`config.mk`:
```
export PLATFORM = asap7
export DESIGN_NAME = mmio_uart_ctrl
export DESIGN_NICKNAME = d
export VERILOG_FILES = /design/src/rtl/mmio_uart_pkg.sv /design/src/rtl/mmio_uart_ctrl_rx_fifo.sv /design/src/rtl/mmio_uart_ctrl.sv
export SDC_FILE = /design/constraint.sdc
export NUM_CORES = 1
export LEC_CHECK = 0
export BUFFER_PORTS_ARGS = -buffer_cell BUFx2_ASAP7_75t_R
export CAP_MARGIN = 20
export CORE_MARGIN = 1
export CORE_UTILIZATION = 50
export CORNER = BC
export DETAILED_ROUTE_END_ITERATION = 8
export GPL_ROUTABILITY_DRIVEN = 0
export PLACE_DENSITY_LB_ADDON = 0.25
export SLEW_MARGIN = 5
export SYNTH_ARGS = -nofsm -noshare
export SYNTH_HDL_FRONTEND = slang
export SYNTH_SLANG_ARGS = --single-unit
```
`constraint.sdc`:
```
# times in ps, capacitances in fF
create_clock -name clk -period 283 [get_ports clk]
set_input_delay 70.75 -clock clk [delete_from_list [all_inputs] [get_ports clk]]
set_output_delay 70.75 -clock clk [all_outputs]
set_load 0.5 [all_outputs]
```
`src/rtl/mmio_uart_pkg.sv`:
```
// Shared constants for the MMIO UART controller: register word offsets,
// CTRL status bit positions and the default I/O-space address nibble.
package mmio_uart_pkg;

  localparam logic [3:0] IO_BASE_NIBBLE_DEF = 4'h8;

  localparam logic [2:0] OFF_CTRL   = 3'd0;
  localparam logic [2:0] OFF_RXDATA = 3'd1;
  localparam logic [2:0] OFF_TXDATA = 3'd2;
  localparam logic [2:0] OFF_CYCLE  = 3'd4;
  localparam logic [2:0] OFF_INSTR  = 3'd5;
  localparam logic [2:0] OFF_CNTCLR = 3'd6;

  localparam int CTRL_TX_FREE_BIT = 0;
  localparam int CTRL_RX_AVAIL_BIT = 1;

endpackage

```
`src/rtl/mmio_uart_ctrl_rx_fifo.sv`:
```
// Byte FIFO for received UART data; pointers carry one extra wrap bit
// so that full and empty are distinguishable with equal low bits.
module io_rx_fifo #(
  parameter int unsigned RX_DEPTH = 8
) (
  input  logic       clk,
  input  logic       rst,
  input  logic       push,
  input  logic       pop,
  input  logic [7:0] din,
  output logic [7:0] dout,
  output logic       empty,
  output logic       full
);

  localparam int unsigned AW = $clog2(RX_DEPTH);

  logic [AW:0] wr_ptr_q, wr_ptr_d;
  logic [AW:0] rd_ptr_q, rd_ptr_d;
  logic [7:0]  mem_q [RX_DEPTH];

  assign empty = (wr_ptr_q == rd_ptr_q);
  assign full  = (wr_ptr_q[AW] != rd_ptr_q[AW]) &&
                 (wr_ptr_q[AW-1:0] == rd_ptr_q[AW-1:0]);
  assign dout  = mem_q[rd_ptr_q[AW-1:0]];

  always_comb begin
    wr_ptr_d = wr_ptr_q;
    rd_ptr_d = rd_ptr_q;
    if (push && !full)  wr_ptr_d = wr_ptr_q + (AW+1)'(1);
    if (pop  && !empty) rd_ptr_d = rd_ptr_q + (AW+1)'(1);
  end

  always_ff @(posedge clk or negedge rst) begin
    if (!rst) begin
      wr_ptr_q <= '0;
      rd_ptr_q <= '0;
    end else begin
      wr_ptr_q <= wr_ptr_d;
      rd_ptr_q <= rd_ptr_d;
    end
  end

  // Storage is not reset; the pointers alone define which entries are live.
  always_ff @(posedge clk) begin
    if (push && !full) mem_q[wr_ptr_q[AW-1:0]] <= din;
  end

endmodule

```
`src/rtl/mmio_uart_ctrl.sv`:
```
// I/O-space register block next to data memory: UART RX FIFO, TX holding
// register, cycle/instret counters, and a registered read port for writeback.
module mmio_uart_ctrl
  import mmio_uart_pkg::*;
#(
  parameter logic [3:0]  IO_BASE_NIBBLE = IO_BASE_NIBBLE_DEF,
  parameter int unsigned RX_DEPTH       = 8
) (
  input  logic        clk,
  input  logic        rst,
  input  logic        stall,
  input  logic [31:0] io_addr,
  input  logic [31:0] io_wdata,
  input  logic [3:0]  io_we,
  input  logic        io_re,
  input  logic        instr_retire,
  output logic [31:0] io_rdata,
  output logic [7:0]  uart_tx_data,
  output logic        uart_tx_valid,
  input  logic        uart_tx_ready,
  input  logic [7:0]  uart_rx_data,
  input  logic        uart_rx_valid,
  output logic        uart_rx_ready
);

  logic        hit;
  logic [2:0]  off;
  logic        rd_req, wr_ok;
  logic        rx_pop, rx_push, rx_empty, rx_full;
  logic [7:0]  rx_dout;
  logic        tx_load, cnt_clr;
  logic [31:0] rd_mux;

  logic [31:0] rdata_q, rdata_d;
  logic        tx_valid_q, tx_valid_d;
  logic [7:0]  tx_data_q, tx_data_d;
  logic [31:0] cycle_q, cycle_d;
  logic [31:0] instr_q, instr_d;

  logic unused_bits;
  assign unused_bits = ^{io_addr[27:5], io_addr[1:0], io_wdata[31:8]};

  assign hit     = (io_addr[31:28] == IO_BASE_NIBBLE);
  assign off     = io_addr[4:2];
  assign rd_req  = io_re && !stall;
  assign wr_ok   = hit && !stall;
  assign rx_pop  = rd_req && hit && (off == OFF_RXDATA) && !rx_empty;
  assign rx_push = uart_rx_valid && !rx_full;
  // Busy TX (including the handshake cycle itself) drops the store.
  assign tx_load = wr_ok && (off == OFF_TXDATA) && io_we[0] && !tx_valid_q;
  assign cnt_clr = wr_ok && (off == OFF_CNTCLR) && (|io_we);

  io_rx_fifo #(.RX_DEPTH(RX_DEPTH)) u_rx_fifo (
    .clk   (clk),
    .rst   (rst),
    .push  (rx_push),
    .pop   (rx_pop),
    .din   (uart_rx_data),
    .dout  (rx_dout),
    .empty (rx_empty),
    .full  (rx_full)
  );

  always_comb begin
    rd_mux = '0;
    if (hit) begin
      case (off)
        OFF_CTRL: begin
          rd_mux[CTRL_TX_FREE_BIT]  = !tx_valid_q;
          rd_mux[CTRL_RX_AVAIL_BIT] = !rx_empty;
        end
        OFF_RXDATA: if (!rx_empty) rd_mux = {24'd0, rx_dout};
        OFF_CYCLE:  rd_mux = cycle_q;
        OFF_INSTR:  rd_mux = instr_q;
        default:    rd_mux = '0;
      endcase
    end
  end

  always_comb begin
    rdata_d    = rdata_q;
    tx_valid_d = tx_valid_q;
    tx_data_d  = tx_data_q;
    if (rd_req) rdata_d = rd_mux;
    if (tx_load) begin
      tx_valid_d = 1'b1;
      tx_data_d  = io_wdata[7:0];
    end else if (tx_valid_q && uart_tx_ready) begin
      tx_valid_d = 1'b0;
    end
    cycle_d = cnt_clr ? '0 : cycle_q + 32'd1;
    instr_d = cnt_clr ? '0 : instr_q + {31'd0, instr_retire && !stall};
  end

  always_ff @(posedge clk or negedge rst) begin
    if (!rst) begin
      rdata_q    <= '0;
      tx_valid_q <= 1'b0;
      tx_data_q  <= '0;
      cycle_q    <= '0;
      instr_q    <= '0;
    end else begin
      rdata_q    <= rdata_d;
      tx_valid_q <= tx_valid_d;
      tx_data_q  <= tx_data_d;
      cycle_q    <= cycle_d;
      instr_q    <= instr_d;
    end
  end

  assign io_rdata      = rdata_q;
  assign uart_tx_data  = tx_data_q;
  assign uart_tx_valid = tx_valid_q;
  assign uart_rx_ready = !rx_full;

endmodule

```
Word-level counts from Yosys, hierarchy flattened
Memory sizes are Yosys's and may differ from the RTL's.
Cells that the tools add are included.
{ "totals": {"memories": 1, "ram_bits": 64, "inputBits": 83, "regBits": 113, "word_cells": 54} }
{ "op_classes": {"n_reduce_logical": 23, "addsub": 4, "mux": 10, "n_eq_ne": 9} }
{ "memory_table": {"columns": ["memory", "words", "width", "read_ports", "rd_ports_with_merged_regs", "wr", "line_no", "text"], "rows": [
  ["u_rx_fifo.mem_q", 8, 8, 1, 0, 1, "mmio_uart_ctrl_rx_fifo.sv:20", "logic [7:0] mem_q [RX_DEPTH];"]
]} }
{ "op_table": {"columns": ["op", "n"], "rows": [
  ["two-way mux 32 bit", 3],
  ["case mux 30 bit (3 select lines)", 1],
  ["adder 32 x 1 -> 32 bit", 1],
  ["adder 32 x 1 -> 32 bit, second input constant", 1],
  ["logical AND 1 bit", 16],
  ["equality test 3 bit, second input constant", 3],
  ["adder 4 x 1 -> 4 bit, second input constant", 2],
  ["two-way mux 8 bit", 1],
  ["case mux 2 bit (4 select lines)", 1],
  ["equality test 4 bit", 1],
  ["equality test 4 bit, second input constant", 1],
  ["zero test 1 bit", 4],
  ["two-way mux 1 bit", 4],
  ["OR reduction 4 bit", 1],
  ["equality test 3 x 1 -> 1 bit, second input constant", 1],
  ["equality test 3 x 2 -> 1 bit, second input constant", 1],
  ["equality test 3 bit", 1],
  ["zero test 3 bit", 1],
  ["nonzero test 2 bit", 1],
  ["!= test 1 bit", 1]
]} }

Depth between registers and ports, before layout
Gate-level depths: netlist (run 1).
{ "depth": {"depth_word": 7, "depth_mapped": 9} }

Cells and area by module
From an unflattened synthesis (run 1), not the netlist that was laid out.
{ "hier_totals": {"hier_cells": 964, "area_unflattened_um2": 135.623} }
{ "modules_own_cells": {"columns": ["mod", "seq_area_each_um2", "cells_each", "area_each_um2", "n_inst"], "rows": [
  ["mmio_uart_ctrl", 39.803, 525, 81.531, 1],
  ["io_rx_fifo", 21.695, 439, 54.092, 1]
]} }

Worst setup path after synthesis (run 1)
Ideal clock, no wire load.
{ "synth_path": {"path_type": "input -> register", "startpoint": "input port io_addr[30]", "endpoint": "register tx_data_q[6] (netlist: uart_tx_data[6])", "path_buffers": 2, "setup_slack_ps": 47.9, "arrival_ps": 220.4, "path_stages": 7, "path_cell_list": "OR2x2 -> OR4x1 -> OR4x1 -> BUFx2 -> BUFx2 -> NAND2x1 -> OA21x2"} }
{ "synth_via": {"elab_chain_cells": 5} }
{ "synth_rtl": {"columns": ["item", "line_no", "text"], "rows": [
  ["start, declared", "mmio_uart_ctrl.sv:12", "input logic [31:0] io_addr,"],
  ["equality test 4 bit", "mmio_uart_ctrl.sv:43", "assign hit = (io_addr[31:28] == IO_BASE_NIBBLE);"],
  ["logical AND 1 bit", "mmio_uart_ctrl.sv:46", "assign wr_ok = hit && !stall;"],
  ["logical AND 1 bit (3 in series)", "mmio_uart_ctrl.sv:50", "assign tx_load = wr_ok && (off == OFF_TXDATA) && io_we[0] && !tx_valid_q;"],
  ["end signal, assigned", "mmio_uart_ctrl.sv:105", "tx_data_q <= tx_data_d;"],
  ["end, declared", "mmio_uart_ctrl.sv:36", "logic [7:0] tx_data_q, tx_data_d;"]
]} }
No other way between the ends.
A chain may end at the register's enable or synchronous reset.

Worst setup path after layout (run 1)
{ "layout_path": {"startpoint": "register u_rx_fifo.rd_ptr_q[1]", "endpoint": "register rdata_q[2] (netlist: io_rdata[2])"} }
{ "layout_via": {"elab_chain_cells": 4, "elab_cells_between_ends": 5, "classes_between": "eq/ne (1); mux (3); memory (1)"} }
{ "layout_rtl": {"columns": ["item", "line_no", "text"], "rows": [
  ["start, declared", "mmio_uart_ctrl_rx_fifo.sv:19", "logic [AW:0] rd_ptr_q, rd_ptr_d;"],
  ["start signal, assigned", "mmio_uart_ctrl_rx_fifo.sv:40", "rd_ptr_q <= rd_ptr_d;"],
  ["memory read (8 x 8 bit) / equality test 4 bit (equally long branches)", null, null],
  ["two-way mux 8 bit *", "mmio_uart_ctrl.sv:72", "OFF_RXDATA: if (!rx_empty) rd_mux = {24'd0, rx_dout};"],
  ["case mux 30 bit (3 select lines) *", "mmio_uart_ctrl.sv:67", "case (off)"],
  ["two-way mux 32 bit *", "mmio_uart_ctrl.sv:66", "if (hit) begin"],
  ["end signal, assigned", "mmio_uart_ctrl.sv:103", "rdata_q <= rdata_d;"],
  ["end, declared", "mmio_uart_ctrl.sv:34", "logic [31:0] rdata_q, rdata_d;"]
]} }
Every way passes the cells marked *; elsewhere a longest branch is shown, timed or not.

==> flow_summary.toml, run 1 <==
[outcome]
status = "finished, final reports clean"

[global_routing]
grt_pass1_wl_um = 3850
grt-ovfl-total = 0
first_global_vias = 7772
grt_max_degree = 48
grt_use_total_pct = 8.88

[critical_path]
crit_type = "register to register"
r2r_slack_ps = 11
cp.arrival_ps = 329
worstPathRequired_ps = 340
cp-endpoint = "io_rdata[2]"
r2r_cells = 6
startpoint_type = "register"
crit_fanout = 33
r2r-start = "u_rx_fifo.rd_ptr_q[1]"
r2r_end = "io_rdata[2]"
end_kind = "register"
crit_start = "u_rx_fifo.rd_ptr_q[1]"

[drt]
ant_nets = 0
wl_m2_um = 921
drc = 0
first_pass_iters = 4
wire_per_inst_um = 1.99
routed_wl_um = 2370
drt_iter0_drc = 186
wl_m4_um = 167
m3_length_um = 1210
via_count = 8617
viasPerCell = 7.23

[clock_network]
cts_tree = "built"
numCtsBuffers = 17
cts_resized = 0
cts.sinks = 177
cts-root-buf = "BUFx4"
insertion_delay_ps = 65
clk_path_buf_depth = 2
cts_setup_buffers = 1
cts_max_level = 4
holdBufCountCts = 0
cts.reportedPaths.clkPinSlew_ps = 16

[synth]
synth_adder_area_share_pct = 0
synth_top_flop_cell = "DFFASRHQNx1"
yosysSeqAreaShare_pct = 46.6
syn_area_um2 = 132
yosys-top-cells-area = "DFFASRHQNx1 (32%), DFFHQNx1 (14%), NAND2x1 (5.6%)"
synth.most_common_cell = "DFFASRHQNx1"
synth_warnings = 1
ys_ff_latch = 177
async_reset_ff_share_pct = 63.8
syn-mean-instance-area_um2 = 0.148
synth_xor_area_share_pct = 3.66
synthTopCellsByCount = "DFFASRHQNx1 (113), NAND2x1 (85), INVx1 (78)"
yosys.cell_types.count = 36
synth-compound-area-share_pct = 20.1
yosysTopAreaCellShare_pct = 32.5
synth-simple-area-share_pct = 22.7
synthCells = 893
synth_comb_area_leader = "simple AND/OR/NAND/NOR gates"
yosysTopAreaCell = "DFFASRHQNx1"

[floorplanning]
dieArea_um2 = 333
rows = 59
core-area_um2 = 258
die_x_um = 18.2
start_util_pct = 51.1
die_h_um = 18.2
io_pins = 125

[pwr]
switching_power_uw = 1120
power_frac_comb_pct = 30.4
p_int_uw = 2330
power_density_nw_per_um2 = 23100
switching_share_pct = 32.4
vdd_drop_max_mv = 7.73
seq_power_share_pct = 43.4
power_frac_clock_pct = 26.2
cellLeakagePower_uw = 0.0809

[run]
drv_cap = 0

[timing]
finalCritPeriodShare_pct = 96.1
rsz0062_at_grt = "no"
hold_viol_final = 0
fmax_mhz = 3680
drv_slew = 0
period_needed_ps = 272
fin_setup_tns_ps = 0
tightest_slew_ps = 115
maxSlewHeadroom_pct = 64.2
setup_viol = 0
fin_worst_skew_ps = 5.95

[placed_design]
portBuffers = 75
place_hpwl_um = 1660
place_inst = 1159

[min_path]
hold_class = "primary input to async pin"

[cells_and_area]
fill_cells = 1358
diodes = 0
layout-drive-gt1-share_pct = 28.7
fin_nets = 1144
area_growth_pct = 13.2
seq_area_um2 = 61.5
final_cells = 1192
multi_input_area_um2 = 61.3
==> state kept, by name, indices dropped and copies added (netlist names) <==
register,count
u_rx_fifo.wr_ptr_q,4
io_rdata,32
uart_tx_data,8
instr_q,32
u_rx_fifo.mem_q,64
u_rx_fifo.rd_ptr_q,4
uart_tx_valid,1
cycle_q,32
==> cell type report <==
class / count / area share (%)
flip-flops and latches: 177 / 41.2
multi-input cells: 573 / 41.1
repair buffers: 101 / 5.46
tie cells: 113 / 3.31
clock buffers: 21 / 3.19
well taps: 118 / 2.31
inverters: 78 / 2.29
clock inverters: 11 / 1.15
==> metal layers <==
| metal | global-route usage, % | vias to the layer above | share of wire (%) |
|---|---|---|---|
| M1 | - | 3307 | - |
| M2 | 21.5 | 4789 | 39 |
| M3 | 17.8 | 450 | 51 |
| M4 | 1.80 | 71 | 7.0 |
| M5 | 2.46 | 0 | 3.0 |
| M6 | 0 | 0 | 0 |
| M7 | 0 | - | 0 |
==> worst min path at each step <==
stage / slack [ps] / cells after the start / endpoint / startpoint
6_report: 9 / 1 / u_rx_fifo.rd_ptr_q[1] / rst
5_1_grt: 9 / 1 / u_rx_fifo.rd_ptr_q[1] / rst
4_1_cts: 9 / 1 / u_rx_fifo.rd_ptr_q[1] / rst
3_5_place_dp: 35 / 1 / u_rx_fifo.mem_q[3][2] / u_rx_fifo.mem_q[3][2]
3_3_place_gp: 35 / 1 / u_rx_fifo.mem_q[3][1] / u_rx_fifo.mem_q[3][1]
2_1_floorplan: 34 / 1 / u_rx_fifo.mem_q[3][1] / u_rx_fifo.mem_q[3][1]
==> worst max-delay path: stages (launching register included) <==
cell and delay, ps:
DFFASRHQNx1 50, BUFx3 36, INVx1 60, OA211x2 51, OA21x2 18, AO21x1 17
AO21x1 16
==> logic make-up (layout without fill, tap and decap cells) <==
family,Yosys count,in the layout
AO/OA/AOI/OAI,230,230
flip-flops,177,177
XOR/XNOR,30,30
AND/OR/NAND/NOR,313,313
buffers and inverters,142,211
other,1,113
==> cells in the final DEF, fill, tap and decap left out, types with 9 or more instances in the layout <==
master	count
XNOR2x2	9
OA211x2	29
NAND2x1	85
TIEHIx1	113
AND3x1	38
NOR2x1	46
INVx1	78
OAI21x1	44
DFFHQNx1	64
OAI22x1	31
OA22x2	30
BUFx10	16
OR2x2	20
DFFASRHQNx1	113
AO21x1	57
AND2x2	22
BUFx3	19
OR3x1	41
BUFx2	76
OA21x2	25
OR5x1	15
OR4x1	29
XOR2x2	20
==> through the flow <==
stage	hold WS [ps]	util [%]	setup WS, ps	area, µm²	power (µW)
floorplan	34.0	-	47.9	137	2470
global placement	34.9	55.3	28.4	143	2550
detailed placement	35.2	55.3	25.8	143	2560
CTS	9.33	57.8	20.4	149	3460
global route	9.09	57.8	8.56	149	3550
finish	9.25	57.8	11.1	149	3450
==> power groups by stage <==
| stage | Sequential (µW) | Combinational, µW | Clock, µW |
|---|---|---|---|
| floorplan | 1480 | 984 | 0 |
| global placement | 1520 | 1030 | 0 |
| detailed placement | 1520 | 1040 | 0 |
| CTS | 1500 | 1050 | 911 |
| global route | 1510 | 1100 | 937 |
| finish | 1500 | 1050 | 904 |
Power figures use the tool's default switching activity.
==> inputs of run 2 (changes only) <==
- clock period: 283 -> 230 ps (I/O delays scaled with it)
==> flow_summary.toml, run 2 (same netlist as run 1, synthesis figures left out) <==
[placed_design]
portBuffers = 75
place_hpwl_um = 1770

[drt]
viasPerCell = 7.09
routed_wl_um = 2410
drt_iter0_drc = 154
wire_per_inst_um = 1.92
via_count = 8906
ant_nets = 0
first_pass_iters = 4
drc = 0

[critical_path]
cp_num_cells = 3
cp_top_family = "flip-flops"
crit_type = "register to primary output"
crit_fanout = 2
critPathMaxStageDelay_ps = 46
r2r_slack_ps = 4
startpoint_type = "register"
worstPathRequired_ps = 173
worst-path-buf-inv = 1
end_kind = "primary output"
path_cells = "XNOR2x2 -> OR4x2 -> BUFx3"
cp.arrival_ps = 181
worst_path_max_delay_cell = "DFFASRHQNx1"
r2r_cells = 5

[floorplanning]
core-area_um2 = 258
die_h_um = 18.2
rows = 59
dieArea_um2 = 333
die_x_um = 18.2
start_util_pct = 51.1
io_pins = 125

[timing]
maxSlewHeadroom_pct = 77.1
worst_slack_ps = -8.45
hold_viol_final = 0
drv_slew = 0
fmax_mhz = 4190
rsz0062_at_grt = "yes"
finalCritPeriodShare_pct = 104
period_needed_ps = 238
fin_worst_skew_ps = 5.36
tightest_slew_ps = 73.4
setup_viol = 1

[pwr]
power_uw = 4200
power_density_nw_per_um2 = 27300
vdd_drop_max_mv = 8.24
cellLeakagePower_uw = 0.0869

[cells_and_area]
fill_cells = 1369
area_growth_pct = 16.6
layout-drive-gt1-share_pct = 32.8
multi_input_area_um2 = 61.3
fin_util_pct = 59.6
seq_area_um2 = 61.5
largest_reg_flops = 64
mostFrequentLayoutCells = "DFFASRHQNx1 (113), TIEHIx1 (113), NAND2x1 (85), BUFx3 (78), INVx1 (77)"
fin_nets = 1209
diodes = 0

[global_routing]
grt_pass1_wl_um = 3940
grt-ovfl-total = 0
grt_use_total_pct = 9.04
grt_max_degree = 48
first_global_vias = 8239

[clock_network]
numCtsBuffers = 17
clk_path_buf_depth = 2
cts.sinks = 177
cts.reportedPaths.clkPinSlew_ps = 15
insertion_delay_ps = 64
cts_tree = "built"
cts_max_level = 4
cts-root-buf = "BUFx4"

[min_path]
hold_class = "primary input to async pin"

[outcome]
status = "complete, but fails checks"
violations = "setup timing"

[run]
drv_cap = 0
-- run 2: changes by cell type in the layout (fill, tap and decap cells not counted), sizes merged --
cell	delta
INV	+4
BUF	+63
CKINVDC	-2
-- run 2: power breakdown --
part           switching (µW)  total [µW]  leakage [µW]  internal (µW)
clock                     476         943       0.00429            467
sequential                244        1770        0.0223           1530
combinational             666        1490        0.0604            822
total                    1390        4200        0.0869           2820
-- run 2: per-layer routing --
metal / up-vias / track usage [%] / share of wire, % / routed length [µm]
M6: 0 / 0 / 0 / 0
M4: 73 / 1.69 / 6.2 / 150
M1: 3438 / - / - / -
M2: 5008 / 20.5 / 38 / 927
M3: 387 / 19.3 / 52 / 1260
M5: 0 / 2.50 / 2.9 / 70
M7: - / 0 / 0 / 0
-- run 2: final timing paths --
| kind | start | to |
|---|---|---|
| worst max-delay path | u_rx_fifo.rd_ptr_q[3] | uart_rx_ready |
| worst min-delay path | rst | io_rdata[2] |
| worst max register to register | instr_q[9] | instr_q[28] |
| worst min register to register | u_rx_fifo.mem_q[3][7] | u_rx_fifo.mem_q[3][7] |
| max in group asynchronous | rst | instr_q[21] |
| min in group clk | io_wdata[4] | uart_tx_data[4] |
-- run 2: repair_timing --
item                                    in CTS  in global routing
hold buffers                                 1                  0
setup buffers                                2                  2
endpoints found under the hold margin        1                  0
endpoints found under the setup margin       7                  2
pin swaps                                    1                  2
resized for setup                            2                  0
-- run 2: area by class of cell --
class / instances / share of cell area [%]
multi-input cells: 573 / 39.9
well taps: 118 / 2.24
clock inverters: 13 / 0.929
inverters: 78 / 2.23
flip-flops and latches: 177 / 40.0
clock buffers: 19 / 2.31
tie cells: 113 / 3.21
repair buffers: 166 / 9.23
-- run 2: through the flow --
| step | setup WS (ps) | setup TNS (ps) | area [µm²] | cells | hold slack [ps] |
|---|---|---|---|---|---|
| 2_1_floorplan | 3.06 | 0 | 137 | 1005 | 34.0 |
| 3_3_place_gp | 1.12 | 0 | 148 | 1220 | 34.8 |
| 3_5_place_dp | -0.865 | -1.47 | 148 | 1220 | 35.0 |
| 4_1_cts | -11.1 | -11.1 | 154 | 1255 | 2.52 |
| 5_1_grt | -14.7 | -14.7 | 154 | 1257 | 2.41 |
| 6_report | -8.45 | -8.45 | 154 | 1257 | 3.88 |
-- run 2: worst register-to-register path: stages (launching register included) --
cell and delay, ps:
DFFASRHQNx1 44, OR5x1 42, OR5x1 46, OR5x1 38, XOR2x2 26, AND2x2 14
==> inputs of run 3 (changes only) <==
- BUFFER_PORTS_ARGS: -buffer_cell BUFx2_ASAP7_75t_R -> unset
- DONT_BUFFER_PORTS: unset -> 1
==> flow_summary.toml, run 3 (same netlist as run 1, synthesis figures left out) <==
[outcome]
status = "complete, but fails checks"
violations = "setup timing"

[critical_path]
crit_type = "register to primary output"
end_kind = "primary output"
startpoint_type = "register"
crit_fanout = 5
r2r_cells = 5
worstPathRequired_ps = 173
cp.arrival_ps = 187

[drt]
wire_per_inst_um = 1.97
first_pass_iters = 4
drt_iter0_drc = 207
drc = 0
ant_nets = 0
via_count = 8514
viasPerCell = 7.17
routed_wl_um = 2350

[run]
drv_cap = 0

[cells_and_area]
fin_area_um2 = 149
area_growth_pct = 12.9
fin_util_pct = 57.7
largest_reg_flops = 64
fill_cells = 1340
mostFrequentLayoutCells = "DFFASRHQNx1 (113), TIEHIx1 (113), NAND2x1 (85), INVx1 (77)"
fin_nets = 1140
diodes = 0
layout-drive-gt1-share_pct = 28.5
final_cells = 1188

[placed_design]
place_hpwl_um = 1640
portBuffers = 0
place_area_um2 = 141
place_inst = 1127

[pwr]
power_uw = 4290
vdd_drop_max_mv = 8.39
power_density_nw_per_um2 = 28800
cellLeakagePower_uw = 0.0827

[floorplanning]
dieArea_um2 = 333
core-area_um2 = 258
rows = 59
io_pins = 125
start_util_pct = 51.1
die_h_um = 18.2
die_x_um = 18.2

[clock_network]
cts_max_level = 4
cts.reportedPaths.clkPinSlew_ps = 14
cts.sinks = 177
numCtsBuffers = 17
insertion_delay_ps = 64
clk_path_buf_depth = 2
cts-root-buf = "BUFx4"
cts_tree = "built"

[timing]
fmax_mhz = 4080
maxSlewHeadroom_pct = 25.5
hold-worst-slack_ps = 4.68
period_needed_ps = 245
setup_viol = 1
hold_viol_final = 0
worst_slack_ps = -15.0
drv_slew = 0
tightest_slew_ps = 238
rsz0062_at_grt = "yes"
fin_worst_skew_ps = 5.33
finalCritPeriodShare_pct = 107

[global_routing]
first_global_vias = 7716
grt_use_total_pct = 8.67
grt_pass1_wl_um = 3760
grt-ovfl-total = 0
grt_max_degree = 114

[min_path]
hold_class = "primary input to async pin"
run 3: cell types whose count changed in the layout (fill, tap and decap cells not counted), moves of 2 or more:
| cell | change |
|---|---|
| BUFx2 | -54 |
| BUFx3 | -14 |
| BUFx6f | -2 |
| BUFx12 | +2 |
| INVx6 | -3 |
run 3: cell type report:
cell class	instances	area [µm²]	area share [%]
Sequential cell	177	61.5	41.3
Clock inverter	8	0.729	0.490
Tap cell	118	3.44	2.31
Inverter	78	3.43	2.30
Multi-Input combinational cell	573	61.3	41.2
Tie cell	113	4.94	3.32
Clock buffer	24	4.65	3.12
Timing Repair Buffer	97	8.94	6.00
run 3: worst paths after layout:
kind                            slack [ps]             startpoint               endpoint
worst max-delay path                   -15  u_rx_fifo.wr_ptr_q[3]          uart_rx_ready
worst min-delay path                     5                    rst  u_rx_fifo.rd_ptr_q[0]
worst max register to register           6             cycle_q[1]            cycle_q[30]
worst min register to register          35  u_rx_fifo.mem_q[3][3]  u_rx_fifo.mem_q[3][3]
max in group asynchronous              141                    rst            cycle_q[31]
min in group clk                         7          uart_rx_valid  u_rx_fifo.wr_ptr_q[0]
run 3: per-stage QoR:
stage	worst slack [ps]	setup TNS [ps]
after floorplan	3.06	0
after global placement	7.82	0
after detailed placement	5.50	0
after CTS	-16.4	-16.4
after global routing	-20.2	-20.2
final	-15.0	-15.0
run 3: report_power, final:
group	internal (µW)	total (µW)	switching (µW)
Sequential	1530	1770	243
Clock	585	1040	455
Combinational	813	1470	660
run 3: metal layers:
layer	GRT usage, %	wire [µm]
M2	20.2	909
M3	18.1	1200
M4	1.79	160
M5	2.30	72
M6	0	0
M7	0	0
run 3: timing repair:
| item | in CTS | in global routing |
|---|---|---|
| endpoints found under the setup margin | 1 | 2 |
| pin swaps | 2 | 2 |
| cloned | 0 | 0 |
| hold endpoints to repair | 186 | 5 |
| setup buffers | 8 | 0 |
| hold buffers | 20 | 1 |
run 3: worst max-delay path, cell delays in order, from the launching register on:
cell	delay [ps]
DFFASRHQNx1	46
XNOR2x2	29
OR4x2	31
BUFx6f	17
